===== src/rtl/serial_adder_acc_if.sv =====
// Bundle of the request/response signals of the bit-serial adder/accumulator.
// The driver (testbench or host logic) uses the master modport; the core uses slave.
interface serial_adder_acc_if #(
   parameter int WIDTH = 8
);
   logic             ena;
   logic             start;
   logic [1:0]       op;
   logic [WIDTH-1:0] a;
   logic [WIDTH-1:0] b;
   logic             busy;
   logic             done;
   logic [WIDTH-1:0] sum;
   logic             carry_out;
   logic             overflow;
   logic [WIDTH-1:0] acc;

   modport master (
      output ena, start, op, a, b,
      input  busy, done, sum, carry_out, overflow, acc
   );

   modport slave (
      input  ena, start, op, a, b,
      output busy, done, sum, carry_out, overflow, acc
   );
endinterface


===== src/rtl/serial_adder_acc.sv =====
// Bit-serial adder/subtractor with accumulator. One full-adder cell with a
// registered carry processes the operands LSB-first, one bit per clock.
// Ops: ADD a+b, SUB a-b (a + ~b + 1), ACC acc+a, CLR acc<=0.
module serial_adder_acc #(
   parameter int WIDTH = 8
) (
   input logic              clk,
   input logic              rst_n,
   serial_adder_acc_if.slave bus
);
   localparam int CW = (WIDTH > 1) ? $clog2(WIDTH) : 1;
   localparam logic [CW-1:0] LAST_BIT = CW'(WIDTH - 1);

   localparam logic [1:0] OP_ADD = 2'b00;
   localparam logic [1:0] OP_SUB = 2'b01;
   localparam logic [1:0] OP_ACC = 2'b10;
   localparam logic [1:0] OP_CLR = 2'b11;

   typedef enum logic [1:0] {
      IDLE = 2'd0,
      RUN  = 2'd1,
      DONE = 2'd2
   } state_t;

   state_t           state_reg;
   logic [1:0]       op_reg;
   logic [WIDTH-1:0] ra_reg;
   logic [WIDTH-1:0] rb_reg;
   logic [WIDTH-1:0] res_reg;
   logic             c_reg;
   logic [CW-1:0]    cnt_reg;
   logic             busy_reg;
   logic             done_reg;
   logic [WIDTH-1:0] sum_reg;
   logic             carry_out_reg;
   logic             overflow_reg;
   logic [WIDTH-1:0] acc_reg;

   // Full-adder cell on the current LSBs; res_next is the result register
   // after this bit has been shifted in at the MSB end.
   logic             s_bit;
   logic             c_next;
   logic [WIDTH-1:0] res_next;

   // Combinational full-adder slice feeding the serial datapath.
   always_comb begin
      s_bit    = ra_reg[0] ^ rb_reg[0] ^ c_reg;
      c_next   = (ra_reg[0] & rb_reg[0]) | (ra_reg[0] & c_reg) | (rb_reg[0] & c_reg);
      res_next = {s_bit, res_reg[WIDTH-1:1]};
   end

   // Control FSM and serial datapath; every register freezes while ena is low.
   always_ff @(posedge clk or negedge rst_n) begin
      if (!rst_n) begin
         state_reg     <= IDLE;
         op_reg        <= OP_ADD;
         ra_reg        <= '0;
         rb_reg        <= '0;
         res_reg       <= '0;
         c_reg         <= 1'b0;
         cnt_reg       <= '0;
         busy_reg      <= 1'b0;
         done_reg      <= 1'b0;
         sum_reg       <= '0;
         carry_out_reg <= 1'b0;
         overflow_reg  <= 1'b0;
         acc_reg       <= '0;
      end else if (bus.ena) begin
         case (state_reg)
            IDLE, DONE: begin
               busy_reg <= 1'b0;
               done_reg <= 1'b0;
               if (bus.start) begin
                  // Capture operands once; later input changes do not matter.
                  op_reg  <= bus.op;
                  ra_reg  <= bus.a;
                  res_reg <= '0;
                  cnt_reg <= '0;
                  c_reg   <= (bus.op == OP_SUB);
                  case (bus.op)
                     OP_ADD:  rb_reg <= bus.b;
                     OP_SUB:  rb_reg <= ~bus.b;
                     OP_ACC:  rb_reg <= acc_reg;
                     default: rb_reg <= '0;
                  endcase
                  if (bus.op == OP_CLR) begin
                     // Clear needs no serial pass: finish on the next cycle.
                     acc_reg   <= '0;
                     state_reg <= DONE;
                     done_reg  <= 1'b1;
                  end else begin
                     state_reg <= RUN;
                     busy_reg  <= 1'b1;
                  end
               end else begin
                  state_reg <= IDLE;
               end
            end

            RUN: begin
               ra_reg  <= {1'b0, ra_reg[WIDTH-1:1]};
               rb_reg  <= {1'b0, rb_reg[WIDTH-1:1]};
               res_reg <= res_next;
               c_reg   <= c_next;
               cnt_reg <= cnt_reg + CW'(1);
               if (cnt_reg == LAST_BIT) begin
                  // c_reg is the carry into the MSB cell, c_next the carry out.
                  sum_reg       <= res_next;
                  carry_out_reg <= c_next;
                  overflow_reg  <= c_reg ^ c_next;
                  if (op_reg == OP_ACC) begin
                     acc_reg <= res_next;
                  end
                  state_reg <= DONE;
                  busy_reg  <= 1'b0;
                  done_reg  <= 1'b1;
               end
            end

            default: begin
               state_reg <= IDLE;
               busy_reg  <= 1'b0;
               done_reg  <= 1'b0;
            end
         endcase
      end
   end

   assign bus.busy      = busy_reg;
   assign bus.done      = done_reg;
   assign bus.sum       = sum_reg;
   assign bus.carry_out = carry_out_reg;
   assign bus.overflow  = overflow_reg;
   assign bus.acc       = acc_reg;
endmodule


===== src/flat_wrapper.sv =====
// flat-port wrapper written by rule: the top's interface ports become plain ports
module serial_adder_acc_flat 
#(
   parameter int WIDTH = 8
)
  (clk, rst_n, bus_ena, bus_start, bus_op, bus_a, bus_b, bus_busy, bus_done, bus_sum, bus_carry_out, bus_overflow, bus_acc);
  serial_adder_acc_if #(.WIDTH(WIDTH)) bus_i ();
  input logic clk;
  input logic rst_n;
  input wire logic [$bits(bus_i.ena)-1:0] bus_ena;
  input wire logic [$bits(bus_i.start)-1:0] bus_start;
  input wire logic [$bits(bus_i.op)-1:0] bus_op;
  input wire logic [$bits(bus_i.a)-1:0] bus_a;
  input wire logic [$bits(bus_i.b)-1:0] bus_b;
  output wire logic [$bits(bus_i.busy)-1:0] bus_busy;
  output wire logic [$bits(bus_i.done)-1:0] bus_done;
  output wire logic [$bits(bus_i.sum)-1:0] bus_sum;
  output wire logic [$bits(bus_i.carry_out)-1:0] bus_carry_out;
  output wire logic [$bits(bus_i.overflow)-1:0] bus_overflow;
  output wire logic [$bits(bus_i.acc)-1:0] bus_acc;
  assign bus_i.ena = bus_ena;
  assign bus_i.start = bus_start;
  assign bus_i.op = bus_op;
  assign bus_i.a = bus_a;
  assign bus_i.b = bus_b;
  assign bus_busy = bus_i.busy;
  assign bus_done = bus_i.done;
  assign bus_sum = bus_i.sum;
  assign bus_carry_out = bus_i.carry_out;
  assign bus_overflow = bus_i.overflow;
  assign bus_acc = bus_i.acc;
  serial_adder_acc #(.WIDTH(WIDTH)) u_core (.clk(clk), .rst_n(rst_n), .bus(bus_i));
endmodule

===== config.mk =====
export PLATFORM = asap7
export DESIGN_NAME = serial_adder_acc_flat
export DESIGN_NICKNAME = d
export VERILOG_FILES = /design/src/rtl/serial_adder_acc_if.sv /design/src/rtl/serial_adder_acc.sv /design/src/flat_wrapper.sv
export SDC_FILE = /design/constraint.sdc
export NUM_CORES = 1
export LEC_CHECK = 0
export ABC_AREA = 0
export BUFFER_PORTS_ARGS = -buffer_cell BUFx2_ASAP7_75t_R
export CAP_MARGIN = 5
export CORE_UTILIZATION = 50
export CORNER = WC
export DETAILED_ROUTE_END_ITERATION = 12
export PLACE_DENSITY = 0.77
export SLEW_MARGIN = 20
export SYNTH_ARGS = -nofsm -noshare
export SYNTH_HDL_FRONTEND = slang
export SYNTH_SLANG_ARGS = --single-unit
export TNS_END_PERCENT = 10

===== constraint.sdc =====
# times in ps, capacitances in fF
create_clock -name clk -period 1220 [get_ports clk]
set_input_delay 244 -clock clk [delete_from_list [all_inputs] [get_ports clk]]
set_output_delay 244 -clock clk [all_outputs]
set_load 1 [all_outputs]

==> results of run 1 <==
[cell families (layout without fill, tap and decap cells)]
family	after synthesis	count (layout)	synth area share, %
adder cells (fa/ha/maj)	1	1	0.533
AND/OR/NAND/NOR	66	66	15.6
XOR/XNOR	1	1	0.419
buffers and inverters	51	87	8.15
flip-flops	49	49	48.5
AO/OA/AOI/OAI	91	91	26.7
other	1	49	0.114
[worst max-delay path, stage by stage, from the launching register on]
cell and delay, ps:
DFFASRHQNx1 154, INVx6 31, BUFx2 37
[layout by cell type, fill, tap and decap left out, types with 4 or more instances in the layout]
| cell | instances |
|---|---|
| AOI21x1 | 10 |
| NAND2x1 | 27 |
| OA21x2 | 23 |
| OAI22x1 | 4 |
| OAI21x1 | 19 |
| AND2x2 | 4 |
| DFFASRHQNx1 | 49 |
| OR3x1 | 22 |
| AO22x1 | 4 |
| OA211x2 | 17 |
| TIEHIx1 | 49 |
| NOR2x1 | 4 |
| INVx1 | 32 |
| BUFx2 | 50 |
| AO21x1 | 10 |
[final timing paths]
check,start,depth (start not counted),endpoint
setup reg to reg,u_core.bus.busy,6,u_core.ra_reg[4]
min in group asynchronous,rst_n,1,u_core.bus.acc[1]
hold reg to reg,u_core.rb_reg[6],1,u_core.rb_reg[6]
setup / recovery,u_core.bus.busy,2,bus_busy
hold / removal,u_core.rb_reg[6],1,u_core.rb_reg[6]
max in group asynchronous,rst_n,2,u_core.rb_reg[6]
[per-layer routing]
layer	wire (µm)	vias up	track usage, %
M1	-	997	-
M2	266	1456	19.0
M3	353	145	15.2
M4	73	29	2.58
M5	24	0	2.16
M6	0	0	0
M7	0	-	0
[area by class of cell]
type / instances / area (µm²) / share of cell area, %
Timing Repair Buffer: 46 / 3.62 / 8.04
Clock inverter: 1 / 0.0729 / 0.162
Tie cell: 49 / 2.14 / 4.77
Multi-Input combinational cell: 159 / 16.5 / 36.8
Inverter: 33 / 1.52 / 3.37
Clock buffer: 7 / 0.612 / 1.36
Tap cell: 64 / 1.87 / 4.15
Sequential cell: 49 / 18.6 / 41.3
[power by group through the flow]
stage | Clock, µW | Combinational (µW) | Sequential, µW
global route | 19.1 | 84.2 | 76.4
detailed placement | 0 | 76.6 | 76.5
global placement | 0 | 75.9 | 76.2
floorplan | 0 | 66.0 | 73.3
CTS | 18.1 | 76.8 | 75.3
finish | 18.1 | 79.2 | 75.4
[through the flow]
stage / power [µW] / util, %
3_3_place_gp: 152 / 58.4
5_1_grt: 180 / 59.8
4_1_cts: 170 / 59.3
2_1_floorplan: 139 / -
3_5_place_dp: 153 / 58.4
6_report: 173 / 59.8
==> results_dict.tcl, run 1 <==
set metrics [dict create \
    status "completed" \
    yosys-top-cells-count "49 x DFFASRHQNx1, 32 x INVx1, 27 x NAND2x1, 23 x OA21x2, 22 x OR3x1" \
    clock_skew_ps 10.2 \
    nFillCells 433 \
    drtPass1Iterations 3 \
    critPathArrivalTime_ps 307 \
    dr_total_vias 2627 \
    post-synth-top-count-cell "DFFASRHQNx1" \
    start_util_pct 51.0 \
    required_ps 976 \
    power_per_cell_area_nw_per_um2 3840 \
    pre_cts_slack_ps 604 \
    drt_drc_violations_left 0 \
    gp_congestion 0.541 \
    rsz0062_at_grt "no" \
    synthDominantCellAreaShare_pct 48.5 \
    antenna_left 0 \
    synth_top_area_cell "DFFASRHQNx1" \
    cts-root-buf "BUFx2" \
    end_kind "output pin" \
    reg2reg_slack_ps 724 \
    p_clk_share_pct 10.5 \
    grt_pass1_wl_um 1180 \
    cts_tree "built" \
    cap_violations 0 \
    netlist_area_um2 38.3 \
    rows 32 \
    die_y_um 10.8 \
    p_switching_uw 66.4 \
    ir_worst_vdd_v 0.00101 \
    clk_latency_ps 85 \
    syn2layout_area_growth_pct 17.4 \
    cts_setup_buffers 0 \
    placed_cell_area_um2 43.9 \
    die_w_um 10.8 \
    drt-wirelength-per-cell_um 1.76 \
    io_pins 42 \
    yosysSeqAreaShare_pct 48.5 \
    setup.worst_path.class "flop to output pin" \
    worst_hold_path_type "flop to flop" \
    setup_slack_ps 669 \
    finalCritPeriodShare_pct 45.2 \
    setup_tns_ps 0 \
    slew_violations 0 \
    grt_use_total_pct 7.91 \
    grt_pass1_vias 2557 \
    nets 366 \
    wl_um 717 \
    cts_buffer_depth 2 \
    diodes 0 \
    synth_seq_cells 49 \
    yosys_warnings 1 \
    grt_max_degree 41 \
    dp.cells 398 \
    clk_pin_slew_ps 63 \
    ys.flop_type "DFFASRHQNx1" \
    clock_sinks 49 \
    async_flop_share_pct 100 \
    dpl.hpwl_um 513 \
    fmax_mhz 1820 \
    switching_share_pct 38.5 \
    timing.slew.headroom_pct 31.2 \
    p_int_uw 106 \
    overflow 0 \
    period_needed_ps 551 \
    power_leakage_uw 0.395 \
    tightest_slew_ps 220 \
    core_area_um2 75.1 \
    numCtsBuffers 5 \
    fin_cells 408 \
    cts_resized 0 \
    whs_ps 79.4 \
    drt-vias-per-instance 6.44 \
    finish.instance_area_um2 45.0 \
    drive_above_1_share_pct 29.9 \
    start_kind "flop" \
    drt_iter0_drc 80 \
    seqPwrFrac_pct 43.6 \
    numPortBuffers 41 \
    dieArea_um2 116 \
    synthDistinctLibCells 31 \
    postSynthAreaPerCell_um2 0.147 \
    synthCells 260 \
    setup_viol 0 \
    cp_max_fo 7 \
    finalHoldViolations 0 \
    cts_htree_levels 2 \
    comb_power_share_pct 45.9 \
    ys_top_cells_by_area "DFFASRHQNx1 49%, NAND2x1 6.2%, OA21x2 6.1%" \
    postCtsHoldBufs 0 \
]
(Power assumes the default switching activity.)
==> run 2, diff against run 1 <==
Clock period 1220 ps to 514 ps, I/O delays scaled along.
==> results_dict.tcl, run 2 (synthesis gave the netlist of run 1 again) <==
set metrics [dict create \
    numPortBuffers 41 \
    die_y_um 10.8 \
    period_needed_ps 460 \
    ir_worst_vdd_v 0.00215 \
    rows 32 \
    drtPass1Iterations 3 \
    antenna_left 0 \
    dpl.hpwl_um 526 \
    cap_violations 0 \
    placed_cell_area_um2 44.2 \
    cp_max_fo 8 \
    drt-m2-wl_um 255 \
    rsz0062_at_grt "no" \
    required_ps 569 \
    numCtsBuffers 5 \
    drt-wirelength-per-cell_um 1.70 \
    start_util_pct 51.0 \
    setup.worst_path.class "flop to flop" \
    overflow 0 \
    worst_hold_path_type "input pin to async pin" \
    slew_violations 0 \
    diodes 0 \
    dieArea_um2 116 \
    cts_tree "built" \
    final_common_cell "BUFx2" \
    finalCritPeriodShare_pct 89.5 \
    grt_pass1_vias 2519 \
    cts_setup_buffers 0 \
    tightest_slew_ps 203 \
    grt_pass1_wl_um 1160 \
    fmax_mhz 2170 \
    status "completed" \
    postCtsHoldBufs 0 \
    setup_slack_ps 54.0 \
    die_w_um 10.8 \
    critPathArrivalTime_ps 515 \
    drive_above_1_share_pct 30.3 \
    cts_htree_levels 2 \
    cp_slowest_stage_delay_ps 151 \
    finalHoldViolations 0 \
    nFillCells 423 \
    path_cells "INVx6 > OA211x2 > OR5x1 > OR3x1 > OAI21x1" \
    drt_iter0_drc 80 \
    io_pins 42 \
    drt_drc_violations_left 0 \
    dr_total_vias 2710 \
    grt_use_total_pct 7.92 \
    timing.slew.headroom_pct 36.7 \
    seq_area_um2 18.6 \
    setup_tns_ps 0 \
    clock_skew_ps 10.9 \
    wl_m4_um 78 \
    cp.depth 5 \
    wl_um 697 \
    cp_num_buf_inv 1 \
    drt-vias-per-instance 6.61 \
    finish.instance_area_um2 44.8 \
    power_leakage_uw 0.392 \
    fin_cells 410 \
    setup_viol 0 \
    clock_sinks 49 \
    final_cell_mix "51 x BUFx2, 49 x DFFASRHQNx1, 49 x TIEHIx1, 32 x INVx1, 27 x NAND2x1" \
    dp.cells 402 \
    end_kind "flop" \
    syn2layout_area_growth_pct 17.1 \
    core_area_um2 75.1 \
    critPathTopFamily "simple AND/OR/NAND/NOR gates" \
    crit_slowest_cell "DFFASRHQNx1" \
    nets 368 \
    pre_cts_slack_ps 60.4 \
    ff2ff_path_depth 5 \
    clk_latency_ps 85 \
    cts-root-buf "BUFx2" \
    cts_resized 0 \
    grt_max_degree 41 \
    clk_pin_slew_ps 73 \
    cts_buffer_depth 2 \
    start_kind "flop" \
    multiInputGateArea_um2 16.5 \
    power_per_cell_area_nw_per_um2 8990 \
    gp_congestion 0.531 \
    wl_m3_um 343 \
]
run 2: cell type report:
cell class | instances | area share [%]
well taps | 64 | 4.16
inverters | 33 | 3.38
repair buffers | 48 | 7.97
clock inverters | 2 | 0.390
clock buffers | 6 | 0.976
flip-flops and latches | 49 | 41.4
tie cells | 49 | 4.78
multi-input cells | 159 | 36.9
run 2: worst register-to-register path: cells and delay by family (launching register included):
kind	cells	stage delay, ps
AO/OA/AOI/OAI	2	82
AND/OR/NAND/NOR	2	168
buffers and inverters	1	31
flip-flops	1	151
run 2: stage by stage:
| step | util [%] | hold slack, ps | total power, µW |
|---|---|---|---|
| 3_5_place_dp | 58.9 | 82.6 | 367 |
| 2_1_floorplan | - | 74.6 | 330 |
| 4_1_cts | 59.7 | 28.1 | 405 |
| 6_report | 59.7 | 25.3 | 403 |
| 3_3_place_gp | 58.9 | 81.6 | 364 |
| 5_1_grt | 59.7 | 25.8 | 420 |
run 2: power by group:
| group | leakage, µW | internal [µW] | switching, µW |
|---|---|---|---|
| registers | 0.113 | 144 | 33.0 |
| clock network | 0.00849 | 11.1 | 28.3 |
| logic | 0.271 | 90.2 | 96.5 |
run 2: final timing paths:
path,start,to,slack (ps)
hold / removal,rst_n,u_core.bus.sum[7],25
setup reg to reg,u_core.bus.busy,u_core.bus.acc[3],54
setup / recovery,u_core.bus.busy,u_core.bus.acc[3],54
min in group clk,bus_a[7],u_core.ra_reg[7],42
hold reg to reg,u_core.ra_reg[5],u_core.ra_reg[5],80
max in group asynchronous,rst_n,u_core.bus.done,337
run 2: metal layers:
layer  track usage, %  vias up  share of wire (%)
M5               1.83        0                2.9
M4               2.69       27                 11
M7                  0        -                  0
M1                  -     1001                  -
M6                  0        0                  0
M2               18.7     1509                 37
M3               15.7      173                 49
==> run 3, diff against run 2 <==
Settings changed: MAX_ROUTING_LAYER set to M5.
==> results_dict.tcl, run 3 (synthesis gave the netlist of run 1 again) <==
set metrics [dict create \
    critPathArrivalTime_ps 522 \
    dr_total_vias 2649 \
    final_cell_mix "50 x BUFx2, 49 x DFFASRHQNx1, 49 x TIEHIx1, 32 x INVx1, 27 x NAND2x1" \
    overflow 0 \
    cp_num_buf_inv 1 \
    clock_skew_ps 12.2 \
    critPathTopFamily "simple AND/OR/NAND/NOR gates" \
    numCtsBuffers 5 \
    io_pins 42 \
    start_util_pct 51.0 \
    antenna_left 0 \
    nFillCells 434 \
    syn2layout_area_growth_pct 17.5 \
    drt-wirelength-per-cell_um 1.72 \
    pre_cts_slack_ps 62.0 \
    drt_iter0_drc 58 \
    setup_viol 0 \
    power_per_cell_area_nw_per_um2 9130 \
    cts_buffer_depth 2 \
    slew_violations 0 \
    worst_hold_path_type "input pin to async pin" \
    end_kind "flop" \
    tightest_slew_ps 199 \
    grt_max_degree 41 \
    die_y_um 10.8 \
    path_cells "INVx6 > OA211x2 > OR5x1 > OR3x1 > OAI21x1" \
    setup.worst_path.class "flop to flop" \
    whs_ps 21.7 \
    crit_slowest_cell "DFFASRHQNx1" \
    required_ps 570 \
    grt_use_total_pct 10.3 \
    cts_setup_buffers 0 \
    finalCritPeriodShare_pct 90.8 \
    drt-vias-per-instance 6.46 \
    cp_max_fo 8 \
    rsz0062_at_grt "no" \
    period_needed_ps 466 \
    drt-m2-wl_um 275 \
    cts_htree_levels 2 \
    wl_m3_um 344 \
    die_w_um 10.8 \
    power_leakage_uw 0.396 \
    wl_um 705 \
    diodes 0 \
    cts-root-buf "BUFx2" \
    gp_congestion 0.584 \
    power_uw 411 \
    status "completed" \
    drive_above_1_share_pct 30.3 \
    cp_slowest_stage_delay_ps 153 \
    setup_slack_ps 47.5 \
    clk_latency_ps 90 \
    postCtsHoldBufs 0 \
    rows 32 \
    numPortBuffers 41 \
    dpl.hpwl_um 530 \
    grt_pass1_wl_um 1160 \
    drtPass1Iterations 3 \
    core_area_um2 75.1 \
    drt_drc_violations_left 0 \
    dieArea_um2 116 \
    setup_tns_ps 0 \
    cap_violations 0 \
    clock_sinks 49 \
    grt_pass1_vias 2448 \
    start_kind "flop" \
    cts_resized 0 \
    finalHoldViolations 0 \
    clk_pin_slew_ps 78 \
    wl_m4_um 59 \
    final_common_cell "BUFx2" \
    nets 368 \
    cts_tree "built" \
    fmax_mhz 2140 \
    timing.slew.headroom_pct 37.9 \
    ir_worst_vdd_v 0.00218 \
]
[run 3: power by group]
group	switching, µW	leakage [µW]	internal, µW
clock	30.0	0.0125	16.5
sequential	33.1	0.113	144
combinational	97.0	0.271	90.2
total	160	0.396	250
[run 3: path summary, 6_finish.rpt]
| kind | from | to | slack [ps] | depth (start not counted) |
|---|---|---|---|---|
| min reg2reg | u_core.ra_reg[5] | u_core.ra_reg[5] | 80 | 1 |
| max | u_core.bus.busy | u_core.bus.acc[5] | 48 | 5 |
| max reg2reg | u_core.bus.busy | u_core.bus.acc[5] | 48 | 5 |
| max in group asynchronous | rst_n | u_core.res_reg[4] | 339 | 2 |
| min | rst_n | u_core.bus.sum[7] | 22 | 1 |
| min in group clk | bus_a[7] | u_core.ra_reg[7] | 37 | 2 |
[run 3: stage by stage]
stage               cell area, µm²  utilization, %  instances
global route                  45.0            59.9        410
finish                        45.0            59.9        410
CTS                           45.0            59.9        410
floorplan                     40.4               -        308
detailed placement            44.2            58.9        402
global placement              44.2            58.9        402
[run 3: area by class of cell]
cell class,count,area [µm²],area share [%]
inverter,33,1.52,3.37
multi-input combinational,159,16.5,36.8
sequential,49,18.6,41.3
timing repair buffer,48,3.57,7.94
tie,49,2.14,4.76
clock inverter,2,0.204,0.454
tap,64,1.87,4.15
clock buffer,6,0.569,1.26
[run 3: worst register-to-register path, stage by stage (launching register included)]
cell and delay (ps):
DFFASRHQNx1 153, INVx6 31, OA211x2 67, OR5x1 110, OR3x1 60, OAI21x1 15
[run 3: layer usage]
| layer | share of wire [%] | global-route usage, % | vias to the layer above |
|---|---|---|---|
| M7 | 0 | - | - |
| M6 | 0 | - | 0 |
| M5 | 3.5 | 2.68 | 0 |
| M4 | 8.4 | 1.94 | 28 |
| M3 | 49 | 15.1 | 150 |
| M2 | 39 | 19.3 | 1470 |
| M1 | - | - | 1001 |
